`src/rtl/fetch_unit.sv`:
```
// Instruction fetch stage: owns the fetch PC, issues word reads to
// instruction memory over a req/ack handshake, buffers returned words with
// their PCs in a small circular prefetch queue, and presents the queue head
// to the decoder over valid/ready.  A branch flushes the queue and
// redirects the PC; a request already in flight at that moment is drained
// through the DROP state so its late data never reaches the queue.
module fetch_unit #(
  parameter logic [31:0] RESET_PC = 32'h0000_0000,
  parameter int          QDEPTH   = 2
) (
  input  logic        clk1,
  input  logic        rst_n,
  output logic        mem_req,
  output logic [31:0] mem_addr,
  input  logic        mem_ack,
  input  logic [31:0] mem_rdata,
  input  logic        branch_valid,
  input  logic [31:0] branch_target,
  output logic        instr_valid,
  output logic [31:0] instruction,
  output logic [31:0] instr_pc,
  input  logic        instr_ready
);

  localparam int PTR_W = $clog2(QDEPTH);
  localparam int CNT_W = PTR_W + 1;
  localparam logic [CNT_W-1:0] DEPTH_C = CNT_W'(QDEPTH);
  localparam logic [CNT_W-1:0] CNT_ONE = CNT_W'(1);
  localparam logic [PTR_W-1:0] PTR_ONE = PTR_W'(1);

  typedef enum logic [1:0] {
    ST_IDLE = 2'd0,
    ST_WAIT = 2'd1,
    ST_DROP = 2'd2
  } state_e;

  state_e            state_q, state_d;
  logic [31:0]       pc_q, pc_d;
  logic [31:0]       pc_seq_s;
  logic              mem_req_q, mem_req_d;
  logic [31:0]       mem_addr_q, mem_addr_d;

  logic [31:0]       qinstr_q [QDEPTH];
  logic [31:0]       qinstr_d [QDEPTH];
  logic [31:0]       qpc_q    [QDEPTH];
  logic [31:0]       qpc_d    [QDEPTH];
  logic [PTR_W-1:0]  rd_ptr_q, rd_ptr_d;
  logic [PTR_W-1:0]  wr_ptr_q, wr_ptr_d;
  logic [CNT_W-1:0]  count_q, count_d;

  logic              instr_valid_q, instr_valid_d;
  logic [31:0]       instruction_q, instruction_d;
  logic [31:0]       instr_pc_q, instr_pc_d;

  logic              push_s;
  logic              pop_s;

  // A branch wins over both queue operations in the same cycle.
  assign push_s = (state_q == ST_WAIT) && mem_ack && !branch_valid;
  assign pop_s  = instr_valid_q && instr_ready && !branch_valid;

  // Prefetch queue update: flush on branch, otherwise push returned word and/or pop head.
  always_comb begin
    qinstr_d = qinstr_q;
    qpc_d    = qpc_q;
    rd_ptr_d = rd_ptr_q;
    wr_ptr_d = wr_ptr_q;
    count_d  = count_q;
    if (branch_valid) begin
      rd_ptr_d = {PTR_W{1'b0}};
      wr_ptr_d = {PTR_W{1'b0}};
      count_d  = {CNT_W{1'b0}};
    end else begin
      if (push_s) begin
        qinstr_d[wr_ptr_q] = mem_rdata;
        qpc_d[wr_ptr_q]    = mem_addr_q;
        wr_ptr_d           = wr_ptr_q + PTR_ONE;
      end else begin
        wr_ptr_d = wr_ptr_q;
      end
      if (pop_s) begin
        rd_ptr_d = rd_ptr_q + PTR_ONE;
      end else begin
        rd_ptr_d = rd_ptr_q;
      end
      case ({push_s, pop_s})
        2'b10:   count_d = count_q + CNT_ONE;
        2'b01:   count_d = count_q - CNT_ONE;
        default: count_d = count_q;
      endcase
    end
  end

  // Request FSM: issue only with a queue slot reserved, keep back-to-back
  // requests while room remains, and drain an in-flight request after a branch.
  always_comb begin
    state_d    = state_q;
    pc_seq_s   = pc_q;
    mem_addr_d = mem_addr_q;
    case (state_q)
      ST_IDLE: begin
        if (!branch_valid && (count_q < DEPTH_C)) begin
          state_d    = ST_WAIT;
          mem_addr_d = pc_q;
        end else begin
          state_d = ST_IDLE;
        end
      end
      ST_WAIT: begin
        if (branch_valid) begin
          if (mem_ack) begin
            state_d = ST_IDLE;
          end else begin
            state_d = ST_DROP;
          end
        end else if (mem_ack) begin
          pc_seq_s = pc_q + 32'd4;
          if (count_d < DEPTH_C) begin
            state_d    = ST_WAIT;
            mem_addr_d = pc_q + 32'd4;
          end else begin
            state_d = ST_IDLE;
          end
        end else begin
          state_d = ST_WAIT;
        end
      end
      ST_DROP: begin
        if (mem_ack) begin
          state_d = ST_IDLE;
        end else begin
          state_d = ST_DROP;
        end
      end
      default: begin
        state_d = ST_IDLE;
      end
    endcase
    if (branch_valid) begin
      pc_d = branch_target & 32'hFFFF_FFFC;
    end else begin
      pc_d = pc_seq_s;
    end
    mem_req_d = (state_d == ST_WAIT);
  end

  // Decoder-facing outputs are registered copies of the next queue head.
  always_comb begin
    instr_valid_d = (count_d != {CNT_W{1'b0}});
    instruction_d = qinstr_d[rd_ptr_d];
    instr_pc_d    = qpc_d[rd_ptr_d];
  end

  // State, queue storage and output registers.
  always_ff @(posedge clk1 or negedge rst_n) begin
    if (!rst_n) begin
      state_q       <= ST_IDLE;
      pc_q          <= RESET_PC;
      mem_req_q     <= 1'b0;
      mem_addr_q    <= RESET_PC;
      rd_ptr_q      <= {PTR_W{1'b0}};
      wr_ptr_q      <= {PTR_W{1'b0}};
      count_q       <= {CNT_W{1'b0}};
      instr_valid_q <= 1'b0;
      instruction_q <= 32'h0000_0000;
      instr_pc_q    <= 32'h0000_0000;
      for (int i = 0; i < QDEPTH; i++) begin
        qinstr_q[i] <= 32'h0000_0000;
        qpc_q[i]    <= 32'h0000_0000;
      end
    end else begin
      state_q       <= state_d;
      pc_q          <= pc_d;
      mem_req_q     <= mem_req_d;
      mem_addr_q    <= mem_addr_d;
      rd_ptr_q      <= rd_ptr_d;
      wr_ptr_q      <= wr_ptr_d;
      count_q       <= count_d;
      instr_valid_q <= instr_valid_d;
      instruction_q <= instruction_d;
      instr_pc_q    <= instr_pc_d;
      for (int i = 0; i < QDEPTH; i++) begin
        qinstr_q[i] <= qinstr_d[i];
        qpc_q[i]    <= qpc_d[i];
      end
    end
  end

  assign mem_req     = mem_req_q;
  assign mem_addr    = mem_addr_q;
  assign instr_valid = instr_valid_q;
  assign instruction = instruction_q;
  assign instr_pc    = instr_pc_q;

endmodule
```
`config.mk`:
```
export PLATFORM = ihp-sg13g2
export DESIGN_NAME = fetch_unit
export DESIGN_NICKNAME = d
export VERILOG_FILES = /design/src/rtl/fetch_unit.sv
export SDC_FILE = /design/constraint.sdc
export NUM_CORES = 1
export LEC_CHECK = 0
export BUFFER_PORTS_ARGS = -buffer_cell sg13g2_buf_2
export CAP_MARGIN = 20
export CORE_MARGIN = 20
export CORE_UTILIZATION = 35
export DETAILED_ROUTE_END_ITERATION = 10
export GPL_TIMING_DRIVEN = 0
export SETUP_SLACK_MARGIN = 0.4
export SYNTH_ARGS = -nofsm -noshare
export SYNTH_HDL_FRONTEND = slang
export SYNTH_SLANG_ARGS = --single-unit
```
`constraint.sdc`:
```
create_clock -name clk1 -period 2.4 [get_ports clk1]
set_clock_uncertainty 0.2 [all_clocks]
set_input_delay 0.24 -clock clk1 [delete_from_list [all_inputs] [get_ports clk1]]
set_output_delay 0.24 -clock clk1 [all_outputs]
set_load 0.02 [all_outputs]
```
**Word-level counts from Yosys, hierarchy flattened**

Cells that the tools add are included.
Widths: inputs -> output; s select.

- Flip-flop bits (word level): 264
- Input bits: 69

- Add/subtract/negate cells: 5
- Order comparisons: 5
- Equal/unequal tests: 9
- Mux-type cells: 34
- Bitwise gates (word level): 2
- Reduce and logical (&&, ||, !) cells: 15

Operators with widths:

| operator | number |
|---|---|
| $mux 32 | 14 |
| $mux 64 | 4 |
| $bwmux 64 | 2 |
| $pmux 32 s2 | 1 |
| $add 32x3->32 const B | 1 |
| $demux 32 s1 | 1 |
| $reduce_bool 2->1 | 5 |
| $mux 2 | 4 |
| $eq 2x1->1 const B | 3 |
| $logic_and 1x1->1 | 6 |
| $mux 1 | 6 |
| $ne 2x2->1 const B | 3 |
| $pmux 2 s3 | 1 |
| $reduce_and 5->1 | 1 |
| $eq 2x2->1 const B | 2 |
| $ge 2x2->1 const B | 2 |
| $lt 2x2->1 const B | 2 |
| $not 1->2 | 2 |
| $pmux 2 s2 | 1 |
| $add 1x1->1 const B | 2 |
| $add 2x1->2 const B | 1 |
| $logic_not 2->1 | 1 |
| $lt 2x1->1 const B | 1 |
| $ne 2x1->1 const B | 1 |
| 3 further kinds | 3 |

**Logic depth before layout (Yosys ltp)**

Gate-level depths: netlist of the first run.

- Word-level depth: 12
- Depth in mapped cells: 11

**Worst setup path after synthesis of the first run**

Ideal clock, no wire load.

- Kind: register -> register
- From: reg state_q[0]
- To: reg mem_addr_q[10], in the netlist mem_addr[10]
- Library setup time: 0.123 ns
- Arrival time: 1.353 ns
- Path slack: 0.725 ns
- Stages on the path, launching flop included: 10
- Path buffers: 4
- Period minus slack after synthesis: 1.675 ns
- Cell sequence: dfrbpq_1 -> buf_16 -> nor2b_2 -> buf_8 -> nand4_1 -> and2_2 -> a221oi_1 -> buf_8 -> buf_16 -> mux2_1

- Word-level cells in the longest chain between the ends: 9

RTL lines:

| item | line | text |
|---|---|---|
| from (decl) | 37 | `state_e state_q, state_d;` |
| from (signal assigned) | 172 | `state_q <= state_d;` |
| $eq 2x1->1 | 59, 100 |  |
| $logic_and 1x1->1 (2 in a row) | 59 | `assign push_s = (state_q == ST_WAIT) && mem_ack && !branch_valid;` |
| $eq 2x1->1 or $eq 2x2->1 (tied branches) | 86 | `case ({push_s, pop_s})` |
| $pmux 2 s2 | 86 |  |
| $mux 2 | 69 | `if (branch_valid) begin` |
| $lt 2x2->1 | 118 | `if (count_d < DEPTH_C) begin` |
| $ne 2x1->1 (no source line) | n/a |  |
| $reduce_and 5->1 (no source line) | n/a |  |
| to (signal assigned) | 175 | `mem_addr_q <= mem_addr_d;` |
| to (decl) | 41 | `logic [31:0] mem_addr_q, mem_addr_d;` |

Several ways; a longest one is shown, not always the timed one.
A chain may end at the register's enable or synchronous reset.

**Worst setup path after layout of the first run**

- From: reg state_q[0]
- To: reg instr_pc_q[21], in the netlist instr_pc[21]

- Word-level cells in the longest chain between the ends: 8

RTL lines:

| item | line | text |
|---|---|---|
| $eq 2x1->1 | 59 |  |
| $logic_and 1x1->1 (2 in a row) | 59 |  |
| $mux 64 | 74 | `if (push_s) begin` |
| $mux 64 | 69 |  |
| $mux 32 (implied by the code) (3 in a row) | 151 | `instr_pc_d = qpc_d[rd_ptr_d];` |
| net instr_pc_d[21] | 53 | `logic [31:0] instr_pc_q, instr_pc_d;` |
| to (signal assigned) | 181 | `instr_pc_q <= instr_pc_d;` |
| to (decl) | 53 |  |

The timed path passes the listed nets, and every way through them passes these cells. The select of a mux whose other input is x is not followed.

==> impl_metrics.tcl, run 1 <==
set metrics [dict create \
    fillCellCount 4003 \
    cts_tree "built" \
    flip_flop_and_latch_area_sq_um 12690 \
    ys_types 35 \
    route.detailed.drc 0 \
    die_w_microns 305.4 \
    crit_required_ns 2.31 \
    clock-sinks 259 \
    period_share_pct 80.26 \
    drtAntennaViolNets 0 \
    ys_top_cells_by_count "sg13g2_dfrbpq_1 (259), sg13g2_mux2_1 (154), sg13g2_nand2_1 (108), sg13g2_o21ai_1 (95), sg13g2_buf_1 (75)" \
    ys.flop_type "sg13g2_dfrbpq_1" \
    timing.rr.start "state_q[0]" \
    critical_path.endpoint_type "register" \
    worst_hold_startpoint "qpc_q[0]" \
    ys_warn_count 1 \
    total_area_of_multi_input_combinational_cells_sq_um 10370 \
    final_cell_count_no_fill 1665 \
    tapCellCount 0 \
    portBuffers 160 \
    path_max_fanout 8 \
    p_leak_nw 2641 \
    min-delay-path-class "register to register" \
    final_period_minus_worst_setup_slack_ns 1.926 \
    design.final.nets 1728 \
    syn2layout_area_growth_pct 23.96 \
    worst-slew-pin-transition_ns 0.3386 \
    cts_root_buffer "sg13g2_buf_8" \
    startpoint_type_of_the_worst_setup_path "register" \
    hold_viol_final 0 \
    max_fanout_violation_count 0 \
    path_clk_slew_ns 0.03 \
    via_count 11342 \
    power_density_nw_per_um2 579.0 \
    clock_path_buffers 3 \
    report.final.setup_viol 0 \
    drt_first_pass_iters 5 \
    fmax_ghz 0.5192 \
    placement_rows 69 \
    clkLatencyLatePin_ns 0.31 \
    yosys.area.top_type_share_pct 51.47 \
    synth.yosys.seq_area_share_pct 51.47 \
    maxCapViolations 0 \
    first_pass_grt_wire_length_microns 88770 \
    critical_path_class "register to register" \
    yosys.cell_count.top_type "sg13g2_dfrbpq_1" \
    globalRoute.totalOverflow 0 \
    detail_route.vias_per_cell 6.812 \
    first_global_vias 11833 \
    mappedNetlistArea_sq_um 24650 \
    fp.coreArea_sq_um 69110 \
    route.final.wire_length_microns 59990 \
    cts.htree.levels 3 \
    grt_setup_unrepaired "true" \
    initial_utilization_pct 35.67 \
    postSynthAreaPerCell_sq_um 19.95 \
    worst_setup_path_startpoint "state_q[0]" \
    io_pins 167 \
    vdd.ir_drop.worst_uv 7009 \
    critical_path_arrival_ns 1.84 \
    timing.hold.ws_ns 0.07497 \
    dp.final_hpwl_microns 45790 \
    pin_count_of_the_biggest_net_entering_global_routing 9 \
    outcome "complete, no violations" \
    cts-buffers-inserted 42 \
    detail_route.wl_per_cell_microns 36.03 \
    grt_antenna_before_repair 0 \
    synth.area.top_cells "sg13g2_dfrbpq_1 (51%), sg13g2_mux2_1 (11%), sg13g2_or4_1 (3.8%)" \
    antenna_cells 0 \
    timing.max_slew.rel_slack_pct 86.49 \
    post_synth_inst_count 1236 \
    post-synth-top-area-cell "sg13g2_dfrbpq_1" \
    grtUsageTotal_pct 8.208 \
    flop_and_latch_count_out_of_synthesis 259 \
    die_height_microns 305.4 \
    drive_gt1_share_pct 19.16 \
    gpl.final_weighted_congestion 0.5067 \
    detail_route.iter0.violations 606 \
    timing_max_transition_violations_final 0 \
    die_area_sq_um 93270 \
    dp_cells 1550 \
]
-- final cells by class --
cell class              instances  share of cell area, %
clock buffers                  50                  6.780
plain buffers                 136                  5.088
multi-input cells             834                  33.95
flip-flops and latches        259                  41.52
tie cells                       2                0.04750
repair buffers                378                  12.50
inverters                       6                 0.1069
-- kinds of logic (layout without fill, tap and decap cells) --
logic type	Yosys count	after routing	share of synthesized area (%)
compound gates	288	288	12.92
xor+xnor	65	65	3.827
buf+inv	142	570	6.418
flops	259	259	51.47
mux	155	155	11.42
other cells	1	2	0.02944
simple gates	326	326	13.93
-- critical path: stages (launching register included) --
cell and delay, ns:
sg13g2_dfrbpq_2 0.20, sg13g2_buf_16 0.08, sg13g2_nor2b_2 0.08, sg13g2_buf_8 0.09
sg13g2_and2_1 0.07, sg13g2_buf_2 0.10, sg13g2_nand3_1 0.05, sg13g2_buf_2 0.19
sg13g2_buf_2 0.15, sg13g2_buf_2 0.15, sg13g2_o21ai_1 0.09, sg13g2_a221oi_1 0.26
-- cells in the final DEF (no fill, tap or decap), types with 10 or more instances in the layout --
cell type	count
sg13g2_o21ai_1	95
sg13g2_nand3_1	23
sg13g2_nor2_1	10
sg13g2_buf_2	210
sg13g2_nand2_1	108
sg13g2_dfrbpq_1	258
sg13g2_a21oi_1	66
sg13g2_or4_1	64
sg13g2_buf_4	25
sg13g2_a21o_1	62
sg13g2_xor2_1	30
sg13g2_a221oi_1	63
sg13g2_nand4_1	21
sg13g2_dlygate4sd3_1	63
sg13g2_xnor2_1	35
sg13g2_buf_8	31
sg13g2_buf_16	45
sg13g2_mux2_1	154
sg13g2_or3_1	62
sg13g2_buf_1	190
-- report_power, final --
group	switching (W)	internal, W
registers	0.000731	0.00828
logic	0.00238	0.00221
clock network	0.00134	0.00274
-- worst paths after layout --
kind,end,slack (ns),cells past startpoint
worst max-delay path,instr_pc[21],0.47,11
worst min register to register,qpc_q[0],0.07,1
worst max register to register,instr_pc[21],0.47,11
max in group asynchronous,instruction[22],0.86,6
min in group asynchronous,qpc_q[60],0.30,3
worst min-delay path,qpc_q[0],0.07,1
-- registers in the layout, summed over array words and instances (netlist names) --
register,count
instruction,32
instr_pc,32
qinstr_q,64
instr_valid,1
mem_addr,30
pc_q,30
qpc_q,64
rd_ptr_q,1
count_q,2
wr_ptr_q,1
state_q,2
-- layer usage --
metal | vias up | wire, microns | global-route usage (%)
Metal1 | 5573 | - | -
Metal2 | 5415 | 31530 | 20.55
Metal3 | 345 | 26420 | 12.91
Metal4 | 9 | 1993 | 0.1690
Metal5 | - | 52 | 0
-- repair_timing --
action | 4_1_cts | 5_1_grt
cloned | 0 | 0
hold endpoints to repair | 119 | 0
setup endpoints to repair | 186 | 159
setup buffers | 2 | 0
pin swaps | 2 | 4
gates resized for setup | 28 | 35
hold buffers | 63 | 0
-- through the flow --
step,cell area (sq um),util [%],setup WS (ns),total power [W],setup TNS [ns]
5_1_grt,30560,44.22,0.3674,0.01843,0
2_1_floorplan,24660,-,0.7249,0.01167,0
4_1_cts,30430,44.03,0.4086,0.01773,0
6_report,30560,44.22,0.4739,0.01769,0
3_5_place_dp,27220,39.39,-0.5409,0.01353,-32.52
3_3_place_gp,26110,37.78,-1.499,0.01330,-358.65
Note: power is estimated with default switching activity, not from simulation.
==> inputs of run 2 (changes only) <==
- clock period: 2.4 -> 1.76 ns (I/O delays scaled with it)
==> run 2 against run 1 <==
Against the previous run: critical path depth stayed put; clock-buffer cell count stayed put; sequential power is 37% higher; combinational power is 59% higher; sequential share of layout area is 4.9 points lower; first-iteration DRC count is 13% higher; routed wire length is 5.9% higher; worst hold slack worse by 0.038 ns; final area is 14% higher; core utilization is 6.0 points higher; worst setup slack worse by 0.46 ns; total power is 43% higher; critical path type unchanged; largest cell class unchanged.
==> impl_metrics.tcl, run 2 (same netlist as run 1, synthesis figures left out) <==
set metrics [dict create \
    outcome "complete, no violations" \
    placement_rows 69 \
    crit_required_ns 1.65 \
    placedInstanceArea_sq_um 27680 \
    portBuffers 160 \
    grt_antenna_before_repair 1 \
    flip_flop_and_latch_area_sq_um 12690 \
    critical_path_class "register to register" \
    drtAntennaViolNets 0 \
    layout_common_cells "sg13g2_dfrbpq_1 (256), sg13g2_buf_2 (206), sg13g2_buf_1 (165)" \
    die_area_sq_um 93270 \
    p_sw_share_pct 25.18 \
    fmax_ghz 0.5724 \
    design.final.nets 1820 \
    vdd.ir_drop.worst_uv 16520 \
    detail_route.vias_per_cell 6.729 \
    io_pins 167 \
    clock_power_share_pct 22.2 \
    total_area_of_multi_input_combinational_cells_sq_um 10450 \
    finish.instance_area_sq_um 34690 \
    detail_route.wl_per_cell_microns 36.15 \
    dp_cells 1550 \
    drt_first_pass_iters 5 \
    grt_setup_unrepaired "true" \
    cts-buffers-inserted 42 \
    timing.rr.start "state_q[0]" \
    switching_power_w 0.006354 \
    worst_hold_startpoint "mem_ack" \
    path_clk_slew_ns 0.03 \
    timing.critical_path.cells "buf_16 -> nor2b_2 -> buf_8 -> and2_1 -> buf_8 -> nand2_2 -> buf_8 -> buf_16 -> buf_8 -> buf_16 -> a221oi_1" \
    fin_ws_ns 0.01297 \
    startpoint_type_of_the_worst_setup_path "register" \
    min-delay-path-class "input port to register" \
    route.detailed.drc 0 \
    tapCellCount 0 \
    dp.final_hpwl_microns 46190 \
    timing.reg2reg.worst_path_depth 11 \
    path_max_fanout 8 \
    cts_root_buffer "sg13g2_buf_8" \
    initial_utilization_pct 35.67 \
    max_fanout_violation_count 0 \
    critPathSlowestCell "sg13g2_a221oi_1" \
    worst_hold_path.num_cells 4 \
    layout.cells.most_common "sg13g2_dfrbpq_1" \
    first_global_vias 12152 \
    pin_count_of_the_biggest_net_entering_global_routing 9 \
    report.final.setup_viol 0 \
    hold_viol_final 0 \
    internal-power_w 0.01888 \
    gpl.final_weighted_congestion 0.5079 \
    first_pass_grt_wire_length_microns 93010 \
    critical_path_arrival_ns 1.64 \
    grtUsageTotal_pct 8.612 \
    die_w_microns 305.4 \
    antenna_cells 0 \
    p_leak_nw 2515 \
    place_worst_setup_slack_ns -1.014 \
    detail_route.iter0.violations 684 \
    die_height_microns 305.4 \
    worst-slew-pin-transition_ns 0.3269 \
    timing_max_transition_violations_final 0 \
    via_count 11823 \
    timing.max_slew.rel_slack_pct 86.96 \
    final_cell_count_no_fill 1757 \
    largest_stage_delay_worst_path_ns 0.30 \
    route.final.wire_length_microns 63520 \
    combPwrFrac_pct 29.0 \
    critical_path.endpoint_type "register" \
    globalRoute.totalOverflow 0 \
    maxCapViolations 0 \
    worstPathBufferInverterCount 7 \
    clock_path_buffers 3 \
    seq_power_share_pct 48.7 \
    worst_reg2reg_path_endpoint "instruction[12]" \
    fillCellCount 3686 \
    cts_tree "built" \
    drive_gt1_share_pct 25.90 \
    top_regs "qinstr_q (64), qpc_q (64)" \
    syn2layout_area_growth_pct 40.70 \
    timing.critical_path.mode_cell "sg13g2_buf_8" \
    power_density_nw_per_um2 727.4 \
    flop2flop_setup_slack_ns 0.01 \
    period_share_pct 99.26 \
    min_delay_endpoint "pc_q[31]" \
    clock-sinks 259 \
    clkLatencyLatePin_ns 0.31 \
    path_delay_family "buffers and inverters" \
    cts.htree.levels 3 \
    final_period_minus_worst_setup_slack_ns 1.747 \
    fp.coreArea_sq_um 69110 \
]
-- run 2: cell count changes in the layout (fill, tap and decap cells not counted), sizes merged --
cell and change:
buf +92
-- run 2: worst max-delay path by stage --
| stage | from | endpoint | slack, ns | cells after the start |
|---|---|---|---|---|
| 2_1_floorplan | state_q[0] | mem_addr[10] | 0.17 | 9 |
| 3_3_place_gp | rst_n | pc_q[9] | -2.04 | 1 |
| 3_5_place_dp | branch_valid | qpc_q[52] | -1.01 | 12 |
| 4_1_cts | state_q[0] | instr_pc[18] | 0.04 | 11 |
| 5_1_grt | state_q[0] | instr_pc[14] | -0.06 | 12 |
| 6_report | state_q[0] | instruction[12] | 0.01 | 11 |
-- run 2: worst register-to-register path, delay by kind of cell (launching register included) --
kind	cells	stage delay [ns]
flip-flops	1	0.20
AO/OA/AOI/OAI	1	0.30
AND/OR/NAND/NOR	3	0.27
buffers and inverters	7	0.57
-- run 2: metrics by stage --
step / hold slack (ns) / TNS (ns) / power, W / utilization [%]
floorplan: 0.05592 / 0 / 0.01598 / -
finish: 0.03672 / 0 / 0.02523 / 50.19
detailed placement: 0.06793 / -135.56 / 0.01853 / 40.05
CTS: 0.009192 / 0 / 0.02503 / 49.10
global placement: 0.06590 / -513.15 / 0.01821 / 38.45
global route: 0.01494 / -1.473 / 0.02621 / 50.19
-- run 2: power by group through the flow --
stage          Combinational [W]  Clock (W)  Sequential [W]
2_1_floorplan            0.00342          0          0.0126
4_1_cts                  0.00708    0.00565          0.0123
3_5_place_dp             0.00618          0          0.0123
3_3_place_gp             0.00582          0          0.0124
5_1_grt                  0.00784    0.00587          0.0125
6_report                 0.00733    0.00561          0.0123
-- run 2: timing repair --
action | in CTS | in global routing
setup buffers | 77 | 17
hold buffers | 63 | 0
hold endpoints to repair | 127 | 0
setup endpoints to repair | 280 | 296
resized for setup | 313 | 75
pin swaps | 62 | 56
-- run 2: routing by layer --
layer | part of all wire [%] | vias to the layer above | GRT usage [%] | wire, microns
Metal2 | 53 | 5658 | 21.75 | 33640
Metal3 | 43 | 385 | 13.38 | 27610
Metal1 | - | 5780 | - | -
Metal4 | 3.6 | 0 | 0.1964 | 2273
Metal5 | 0 | - | 0 | 0
-- run 2: area by class of cell --
class / instances / share of cell area [%]
Buffer: 136 / 7.370
Timing Repair Buffer: 470 / 19.79
Clock buffer: 50 / 5.974
Multi-Input combinational cell: 834 / 30.13
Inverter: 6 / 0.09416
Tie cell: 2 / 0.04185
Sequential cell: 259 / 36.60
==> inputs of run 3 (changes only) <==
- clock period: 1.76 -> 1.9 ns (I/O delays scaled with it)
==> run 3 against run 2 <==
Against the previous run: total power is 6.5% lower; first-iteration DRC count is 5.8% higher; core utilization up 0.11 points; cell count is 0.46% lower; non-clock buffer count fell by 8; clock power fell by 7.3%; worst setup slack better by 0.13 ns; sequential share of layout area is 0.075 points lower; final area rose by 0.22%; die area stayed put; combinational power is 4.6% lower.
==> impl_metrics.tcl, run 3 (same netlist as run 1, synthesis figures left out) <==
set metrics [dict create \
    cts_tree "built" \
    cts-buffers-inserted 42 \
    period_share_pct 92.32 \
    fmax_ghz 0.5701 \
    fin_ws_ns 0.1459 \
    die_area_sq_um 93270 \
    pin_count_of_the_biggest_net_entering_global_routing 9 \
    startpoint_type_of_the_worst_setup_path "register" \
    antenna_cells 0 \
    total_power_of_the_final_layout_w 0.02359 \
    hold_viol_final 0 \
    fillCellCount 3649 \
    portBuffers 160 \
    route.final.wire_length_microns 63800 \
    worst_hold_path.num_cells 4 \
    timing.reg2reg.worst_path_depth 11 \
    path_max_fanout 8 \
    vdd.ir_drop.worst_uv 14620 \
    p_leak_nw 2517 \
    critical_path_class "register to register" \
    dp.final_hpwl_microns 46340 \
    drtAntennaViolNets 0 \
    worst-slew-pin-transition_ns 0.3714 \
    finish.instance_area_sq_um 34760 \
    timing.rr.start "state_q[0]" \
    die_height_microns 305.4 \
    max_fanout_violation_count 0 \
    final_period_minus_worst_setup_slack_ns 1.754 \
    tapCellCount 0 \
    critical_path_arrival_ns 1.74 \
    switching_power_w 0.005952 \
    grt_antenna_before_repair 0 \
    timing.max_slew.rel_slack_pct 85.19 \
    cts_root_buffer "sg13g2_buf_8" \
    layout.core_utilization_pct 50.30 \
    critical_path.endpoint_type "register" \
    layout_common_cells "sg13g2_dfrbpq_1 (255), sg13g2_buf_2 (202), sg13g2_buf_1 (157)" \
    seq_power_share_pct 48.3 \
    combPwrFrac_pct 29.6 \
    syn2layout_area_growth_pct 41.01 \
    detail_route.wl_per_cell_microns 36.48 \
    route.detailed.drc 0 \
    place_worst_setup_slack_ns -0.8472 \
    path_clk_slew_ns 0.03 \
    p_sw_share_pct 25.24 \
    clock_power_share_pct 22.1 \
    globalRoute.totalOverflow 0 \
    timing_max_transition_violations_final 0 \
    top_regs "qinstr_q (64), qpc_q (64)" \
    report.final.setup_viol 0 \
    drt_first_pass_iters 4 \
    first_pass_grt_wire_length_microns 91730 \
    worst_hold_startpoint "mem_ack" \
    crit_required_ns 1.89 \
    placedInstanceArea_sq_um 27370 \
    design.final.nets 1812 \
    internal-power_w 0.01763 \
    power_density_nw_per_um2 678.5 \
    gpl.final_weighted_congestion 0.5052 \
    clock-sinks 259 \
    clock_path_buffers 3 \
    detail_route.iter0.violations 724 \
    die_w_microns 305.4 \
    detail_route.vias_per_cell 6.760 \
    cts.htree.levels 3 \
    maxCapViolations 0 \
    min_delay_endpoint "pc_q[31]" \
    clkLatencyLatePin_ns 0.31 \
    layout.cells.most_common "sg13g2_dfrbpq_1" \
    outcome "complete, no violations" \
    placement_rows 69 \
    worst_reg2reg_path_endpoint "mem_addr[30]" \
    fp.coreArea_sq_um 69110 \
    grt_setup_unrepaired "true" \
    via_count 11823 \
    flop2flop_setup_slack_ns 0.15 \
    io_pins 167 \
    initial_utilization_pct 35.67 \
    min-delay-path-class "input port to register" \
    grtUsageTotal_pct 8.481 \
    first_global_vias 12238 \
    timing.hold.ws_ns 0.03954 \
    drive_gt1_share_pct 26.24 \
]
==> run 3: cell count changes in the layout (fill, tap and decap cells not counted), sizes merged <==
cell,previous run,this run
buf,593,585
==> run 3: area by class of cell <==
cell class	count	area (sq um)	share of cell area, %
inverters	6	32.66	0.09395
plain buffers	136	2595	7.464
flip-flops and latches	259	12700	36.52
multi-input cells	834	10470	30.12
clock buffers	50	2072	5.961
repair buffers	462	6882	19.80
tie cells	2	14.52	0.04176
==> run 3: through the flow <==
| stage | cells | setup TNS [ns] |
|---|---|---|
| global route | 1749 | 0 |
| finish | 1749 | 0 |
| detailed placement | 1550 | -99.38 |
| floorplan | 1237 | 0 |
| global placement | 1397 | -483.41 |
| CTS | 1703 | 0 |
==> run 3: power by group through the flow <==
stage / clock (W) / sequential (W) / combinational [W]
6_report: 0.00520 / 0.0114 / 0.00699
5_1_grt: 0.00542 / 0.0116 / 0.00746
4_1_cts: 0.00522 / 0.0114 / 0.00652
3_5_place_dp: 0 / 0.0114 / 0.00572
3_3_place_gp: 0 / 0.0115 / 0.00536
2_1_floorplan: 0 / 0.0116 / 0.00314
==> run 3: repair_timing <==
item / 4_1_cts / 5_1_grt
endpoints found under the setup margin: 270 / 261
hold buffers: 63 / 0
setup buffers: 40 / 46
resized for setup: 265 / 165
endpoints found under the hold margin: 127 / 0
pin swaps: 50 / 74
==> run 3: worst max-delay path, cell delays in order (launching register included) <==
cell and delay (ns):
sg13g2_dfrbpq_2 0.20, sg13g2_buf_16 0.08, sg13g2_nor2b_2 0.10, sg13g2_buf_8 0.08
sg13g2_buf_1 0.08, sg13g2_nand4_1 0.11, sg13g2_and2_2 0.13, sg13g2_a221oi_1 0.19
sg13g2_buf_8 0.15, sg13g2_buf_16 0.08, sg13g2_buf_8 0.08, sg13g2_mux2_1 0.16
==> run 3: worst max path at each step <==
stage	from	to	slack, ns	cells past startpoint
finish	state_q[0]	mem_addr[30]	0.15	11
global route	state_q[0]	qinstr_q[54]	0.06	14
CTS	state_q[0]	mem_addr[16]	0.14	10
detailed placement	branch_valid	qinstr_q[54]	-0.85	12
global placement	rst_n	pc_q[4]	-1.99	1
floorplan	state_q[0]	mem_addr[10]	0.31	9
==> run 3: routing by layer <==
layer,track usage (%),wire length [microns],vias up
Metal5,0,16,-
Metal4,0.5297,2908,6
Metal3,13.46,27850,410
Metal2,20.72,33030,5639
Metal1,-,-,5768
